## src/rtl/score_display.sv

```systemverilog
// rtl/score_display.sv - binary score to two multiplexed 7-segment digits
// Subtract-by-ten BCD conversion feeding a time-multiplexed dual-digit display.
module score_display #(
    parameter int BW          = 7,
    parameter int REFRESH_DIV = 1000,
    parameter int LEAD_BLANK  = 1
) (
    input  logic          clk_i,
    input  logic          rst_i,
    input  logic [BW-1:0] cnt_i,
    output logic [6:0]    seg_o,
    output logic [1:0]    dig_sel_o,
    output logic          busy_o
);

    localparam int RW = (REFRESH_DIV > 1) ? $clog2(REFRESH_DIV) : 1;
    localparam logic [RW-1:0] REFRESH_MAX = RW'(REFRESH_DIV - 1);

    typedef enum logic [1:0] {
        IDLE,
        CONVERT,
        DONE
    } state_t;

    state_t r_state;
    state_t w_state_next;

    logic [BW-1:0] r_last;
    logic [6:0]    r_work;
    logic [3:0]    r_tens_tmp;
    logic [3:0]    r_ones_tmp;
    logic          r_ovf_tmp;
    logic [3:0]    r_tens_q;
    logic [3:0]    r_ones_q;
    logic          r_ovf_q;
    logic [RW-1:0] r_refresh;
    logic [1:0]    r_dig_sel;
    logic [6:0]    r_seg;

    logic       w_mismatch;
    logic       w_over;
    logic       w_work_ge10;
    logic       w_wrap;
    logic [1:0] w_dig_next;
    logic [3:0] w_digit;
    logic [6:0] w_seg_next;

    function automatic logic [6:0] f_decode(input logic [3:0] d);
        case (d)
            4'd0:    f_decode = 7'h3F;
            4'd1:    f_decode = 7'h06;
            4'd2:    f_decode = 7'h5B;
            4'd3:    f_decode = 7'h4F;
            4'd4:    f_decode = 7'h66;
            4'd5:    f_decode = 7'h6D;
            4'd6:    f_decode = 7'h7D;
            4'd7:    f_decode = 7'h07;
            4'd8:    f_decode = 7'h7F;
            4'd9:    f_decode = 7'h6F;
            default: f_decode = 7'h40;
        endcase
    endfunction

    // Every bit of cnt_i takes part in the range test, so wide counters overflow too.
    assign w_mismatch  = (cnt_i != r_last);
    assign w_over      = (cnt_i > BW'(99));
    assign w_work_ge10 = (r_work >= 7'd10);

    always_ff @(posedge clk_i or posedge rst_i) begin
        if (rst_i) begin
            r_state <= IDLE;
        end else begin
            r_state <= w_state_next;
        end
    end

    always_comb begin
        w_state_next = r_state;
        case (r_state)
            IDLE: begin
                if (w_mismatch) begin
                    w_state_next = w_over ? DONE : CONVERT;
                end
            end
            CONVERT: begin
                if (!w_work_ge10) begin
                    w_state_next = DONE;
                end
            end
            DONE:    w_state_next = IDLE;
            default: w_state_next = IDLE;
        endcase
    end

    always_ff @(posedge clk_i or posedge rst_i) begin
        if (rst_i) begin
            r_last     <= '0;
            r_work     <= '0;
            r_tens_tmp <= '0;
            r_ones_tmp <= '0;
            r_ovf_tmp  <= 1'b0;
            r_tens_q   <= '0;
            r_ones_q   <= '0;
            r_ovf_q    <= 1'b0;
        end else begin
            case (r_state)
                IDLE: begin
                    if (w_mismatch) begin
                        r_last     <= cnt_i;
                        r_work     <= cnt_i[6:0];
                        r_tens_tmp <= '0;
                        if (w_over) begin
                            r_ovf_tmp <= 1'b1;
                        end
                    end
                end
                CONVERT: begin
                    if (w_work_ge10) begin
                        r_work     <= r_work - 7'd10;
                        r_tens_tmp <= r_tens_tmp + 4'd1;
                    end else begin
                        r_ones_tmp <= r_work[3:0];
                        r_ovf_tmp  <= 1'b0;
                    end
                end
                DONE: begin
                    r_tens_q <= r_tens_tmp;
                    r_ones_q <= r_ones_tmp;
                    r_ovf_q  <= r_ovf_tmp;
                end
                default: ;
            endcase
        end
    end

    assign w_wrap     = (r_refresh == REFRESH_MAX);
    assign w_dig_next = w_wrap ? {r_dig_sel[0], r_dig_sel[1]} : r_dig_sel;
    assign w_digit    = w_dig_next[1] ? r_tens_q : r_ones_q;

    // Segments are decoded for the enable being loaded on the same edge, keeping the pair aligned.
    always_comb begin
        w_seg_next = f_decode(w_digit);
        if (r_ovf_q) begin
            w_seg_next = 7'h40;
        end else if (w_dig_next[1] && (LEAD_BLANK != 0) && (r_tens_q == 4'd0)) begin
            w_seg_next = 7'h00;
        end
    end

    always_ff @(posedge clk_i or posedge rst_i) begin
        if (rst_i) begin
            r_refresh <= '0;
            r_dig_sel <= 2'b01;
            r_seg     <= 7'h00;
        end else begin
            r_refresh <= w_wrap ? '0 : r_refresh + RW'(1);
            r_dig_sel <= w_dig_next;
            r_seg     <= w_seg_next;
        end
    end

    assign seg_o     = r_seg;
    assign dig_sel_o = r_dig_sel;
    assign busy_o    = (r_state != IDLE);

endmodule
```

## config.mk

```make
export PLATFORM = ihp-sg13g2
export DESIGN_NAME = score_display
export DESIGN_NICKNAME = d
export VERILOG_FILES = /design/src/rtl/score_display.sv
export SDC_FILE = /design/constraint.sdc
export NUM_CORES = 1
export LEC_CHECK = 0
export BUFFER_PORTS_ARGS = -buffer_cell sg13g2_buf_2
export CORE_MARGIN = 20
export CORE_UTILIZATION = 43
export DETAILED_ROUTE_END_ITERATION = 8
export MAX_ROUTING_LAYER = Metal4
export SLEW_MARGIN = 20
export SYNTH_ARGS = -nofsm -noshare
export SYNTH_HDL_FRONTEND = slang
export SYNTH_SLANG_ARGS = --single-unit
```

## constraint.sdc

```tcl
create_clock -name clk_i -period 1.3 [get_ports clk_i]
set_input_delay 0.195 -clock clk_i [delete_from_list [all_inputs] [get_ports clk_i]]
set_output_delay 0.195 -clock clk_i [all_outputs]
set_load 0.02 [all_outputs]
```

==> flow_metrics.env <==
export IMPL_status="finished, final reports clean"
export IMPL_place_congestion=0.5867
export IMPL_syn_cell_area_um2=4866
export IMPL_clock_path_buffers=2
export IMPL_slowest_delay_ps=240
export IMPL_ant_nets=0
export IMPL_crit_path_start="r_refresh[6]"
export IMPL_tapCellCount=0
export IMPL_synth_nets=275
export IMPL_relSlewSlack=0.9003
export IMPL_antenna_found_initial=0
export IMPL_p_seq_frac=0.598
export IMPL_layout_nets=327
export IMPL_antenna_cells=0
export IMPL_num_fill_cells=631
export IMPL_holdPathStages=2
export IMPL_vias=1936
export IMPL_clkPwrFrac=0.108
export IMPL_rr_startpoint="r_refresh[6]"
export IMPL_clock_root_buffer="buf_4"
export IMPL_wire_per_inst_um=21.03
export IMPL_cts_tree="built"
export IMPL_cellPowerDensity_nw_per_um2=1027
export IMPL_setup_tns_final_ps=0
export IMPL_grt_use_metal4=0
export IMPL_post_synth_main_area_contributors="dfrbpq_1 53%, mux2_1 7.8%, xor2_1 4.5%"
export IMPL_fin_cells=319
export IMPL_vias_per_cell=6.069
export IMPL_rsz0062_at_grt="no"
export IMPL_period_needed_ps=1198
export IMPL_grt_pass1_wl_um=11090
export IMPL_syn_to_final_growth_pct=8.874
export IMPL_grt_usage=0.06237
export IMPL_rows=27
export IMPL_die_w_um=146.4
export IMPL_p_comb_frac=0.294
export IMPL_num_io_pins=19
export IMPL_avgSynthCellArea_um2=18.29
export IMPL_yosys_area_top_type="dfrbpq_1"
export IMPL_finalHoldViolations=0
export IMPL_crit_slowest_cell="mux2_2"
export IMPL_synth_top_cell_area_share=0.5336
export IMPL_power_mw=5.441
export IMPL_synth_cells_most_frequent="53 x dfrbpq_1, 23 x o21ai_1, 21 x mux2_1, 21 x nor2_1, 16 x a21oi_1"
export IMPL_io_buffers=18
export IMPL_crit_type="reg2reg"
export IMPL_yosys_register_bits=53
export IMPL_first_pass_iters=4
export IMPL_critPathRequiredTime_ps=1390
export IMPL_ys_types=29
export IMPL_cts_buffers=9
export IMPL_dieArea_um2=21430
export IMPL_setup_viol=0
export IMPL_min_to="r_work[1]"
export IMPL_drv_slew=0
export IMPL_arrival_ps=1290
export IMPL_path_cells="nand2b_1 > nor4_2 > mux2_2 > buf_1 > nand3b_1 > a21oi_1"
export IMPL_dp_hpwl_um=5102
export IMPL_yosys_cell_count_top_type="dfrbpq_1"
export IMPL_clock_skew_ps=3.753
export IMPL_clkTransAtPathRegs_ps=50
export IMPL_start_util=0.4495
export IMPL_grt_most_used_layer="Metal2"
export IMPL_grt_pass1_vias=2026
export IMPL_rrSetupSlack_ps=100
export IMPL_ys_warn_count=1
export IMPL_fin_hold_ws_ps=167.1
export IMPL_fmax_mhz=834.6
export IMPL_power_switching_mw=1.388
export IMPL_synth_flop_cell="dfrbpq_1"
export IMPL_drt_iter0_markers=96
export IMPL_overflow=0
export IMPL_placed_cells=306
export IMPL_min_delay_start="cnt_i[1]"
export IMPL_crit_path_start_kind="register"
export IMPL_htreeDepth=3
export IMPL_clock_sinks=53
export IMPL_grtUsagemetal3=0.07685
export IMPL_drv_fanout=0
export IMPL_maxCapViolations=0
export IMPL_die_h_um=146.4
export IMPL_hold_class="in2reg"
export IMPL_tightest_slew_ps=250.1
export IMPL_p_leak_nw=369.3
export IMPL_clk_latency_ps=230
export IMPL_grt_max_degree=9
export IMPL_endpoint_kind="register"
export IMPL_drc=0
export IMPL_crit_fanout=6
export IMPL_drt_wl_total_um=6708
export IMPL_cts_hold_buf=0
export IMPL_reg2reg_to="seg_o[4]"
export IMPL_sw_frac_of_total=0.2551
export IMPL_irDropWorstVdd_v=0.009354
export IMPL_p_int_mw=4.053
export IMPL_globalRoutemetal2Util=0.1056
export IMPL_seq_area_frac_synth=0.5336
export IMPL_core_region_area_um2=10830
export IMPL_timing_final_crit_share=0.9217
export IMPL_synthCells=266
export IMPL_r2r_cells=6
export IMPL_layout_drive_gt1_share=0.1160
worst max-delay path: cells and delay by family, from the launching register on:
family          cells  cell delay, ps
buf+inv             1             100
compound gates      1              90
simple gates        3             410
mux                 1             240
flops               1             230
layout by cell type (no fill, tap or decap):
cell type,instances
a21o_1,4
a21oi_1,16
a221oi_1,5
a22oi_1,4
and2_1,2
and3_1,1
buf_1,31
buf_2,23
buf_4,9
dfrbpq_1,53
inv_1,13
inv_2,1
mux2_1,21
mux2_2,2
nand2_1,15
nand2b_1,14
nand3_1,7
nand3b_1,3
nand4_1,4
nor2_1,21
nor2b_1,8
nor3_1,10
nor4_1,3
nor4_2,1
o21ai_1,23
or2_1,4
or2_2,1
or3_1,1
xnor2_1,4
xor2_1,15
how the worst max path moves through the flow:
stage,endpoint,slack [ps]
4_1_cts,busy_o,70
6_report,seg_o[4],100
5_1_grt,seg_o[4],5
3_3_place_gp,r_work[5],70
3_5_place_dp,r_work[5],60
2_1_floorplan,seg_o[1],50
state kept, by name (all words and copies together) (netlist names):
register / count
dig_sel_o: 2
seg_o: 7
r_tens_q: 4
r_ones_tmp: 4
r_state: 2
r_refresh: 10
r_tens_tmp: 4
r_work: 7
r_last: 7
r_ovf_q: 1
r_ovf_tmp: 1
r_ones_q: 4
metrics by stage:
stage                 util  setup slack [ps]  instance area, um^2
finish              0.4894             101.8                 5298
global route        0.4894             4.670                 5298
CTS                 0.4885             73.50                 5289
detailed placement  0.4749             63.03                 5142
global placement    0.4749             72.82                 5142
floorplan                -             46.86                 4868
cell type report:
cell class	instances	area (um^2)	share of cell area
sequential	53	2596	0.4901
clock inverter	3	16.33	0.003082
inverter	11	61.69	0.01164
multi-input combinational	189	2059	0.3887
clock buffer	9	130.6	0.02466
timing repair buffer	54	433.6	0.08185
routing by layer:
layer / vias up / wire length [um]
Metal4: 0 / 109
Metal3: 28 / 3053
Metal1: 1063 / -
Metal5: - / 0
Metal2: 845 / 3545
logic make-up (layout without fill, tap and decap cells):
| logic type | count (synthesis) | count (layout) | share of synthesized area |
|---|---|---|---|
| buffers and inverters | 24 | 77 | 0.04363 |
| flip-flops | 53 | 53 | 0.5336 |
| AND/OR/NAND/NOR | 95 | 95 | 0.1726 |
| XOR/XNOR | 19 | 19 | 0.05668 |
| multiplexers | 23 | 23 | 0.08651 |
| AO/OA/AOI/OAI | 52 | 52 | 0.1070 |
power by group through the flow:
stage                     logic, mW  registers (mW)  clock network (mW)
after detailed placement       1.60            3.29                   0
after CTS                      1.61            3.26               0.616
after floorplan                1.26            3.24                   0
final                          1.60            3.25               0.587
after global placement         1.60            3.28                   0
after global routing           1.78            3.30               0.670
what timing repair did:
item                                    CTS  global route
setup buffers                             0             1
gates resized for setup                   0             1
endpoints found under the setup margin    0             4
Power figures use the tool's default switching activity.
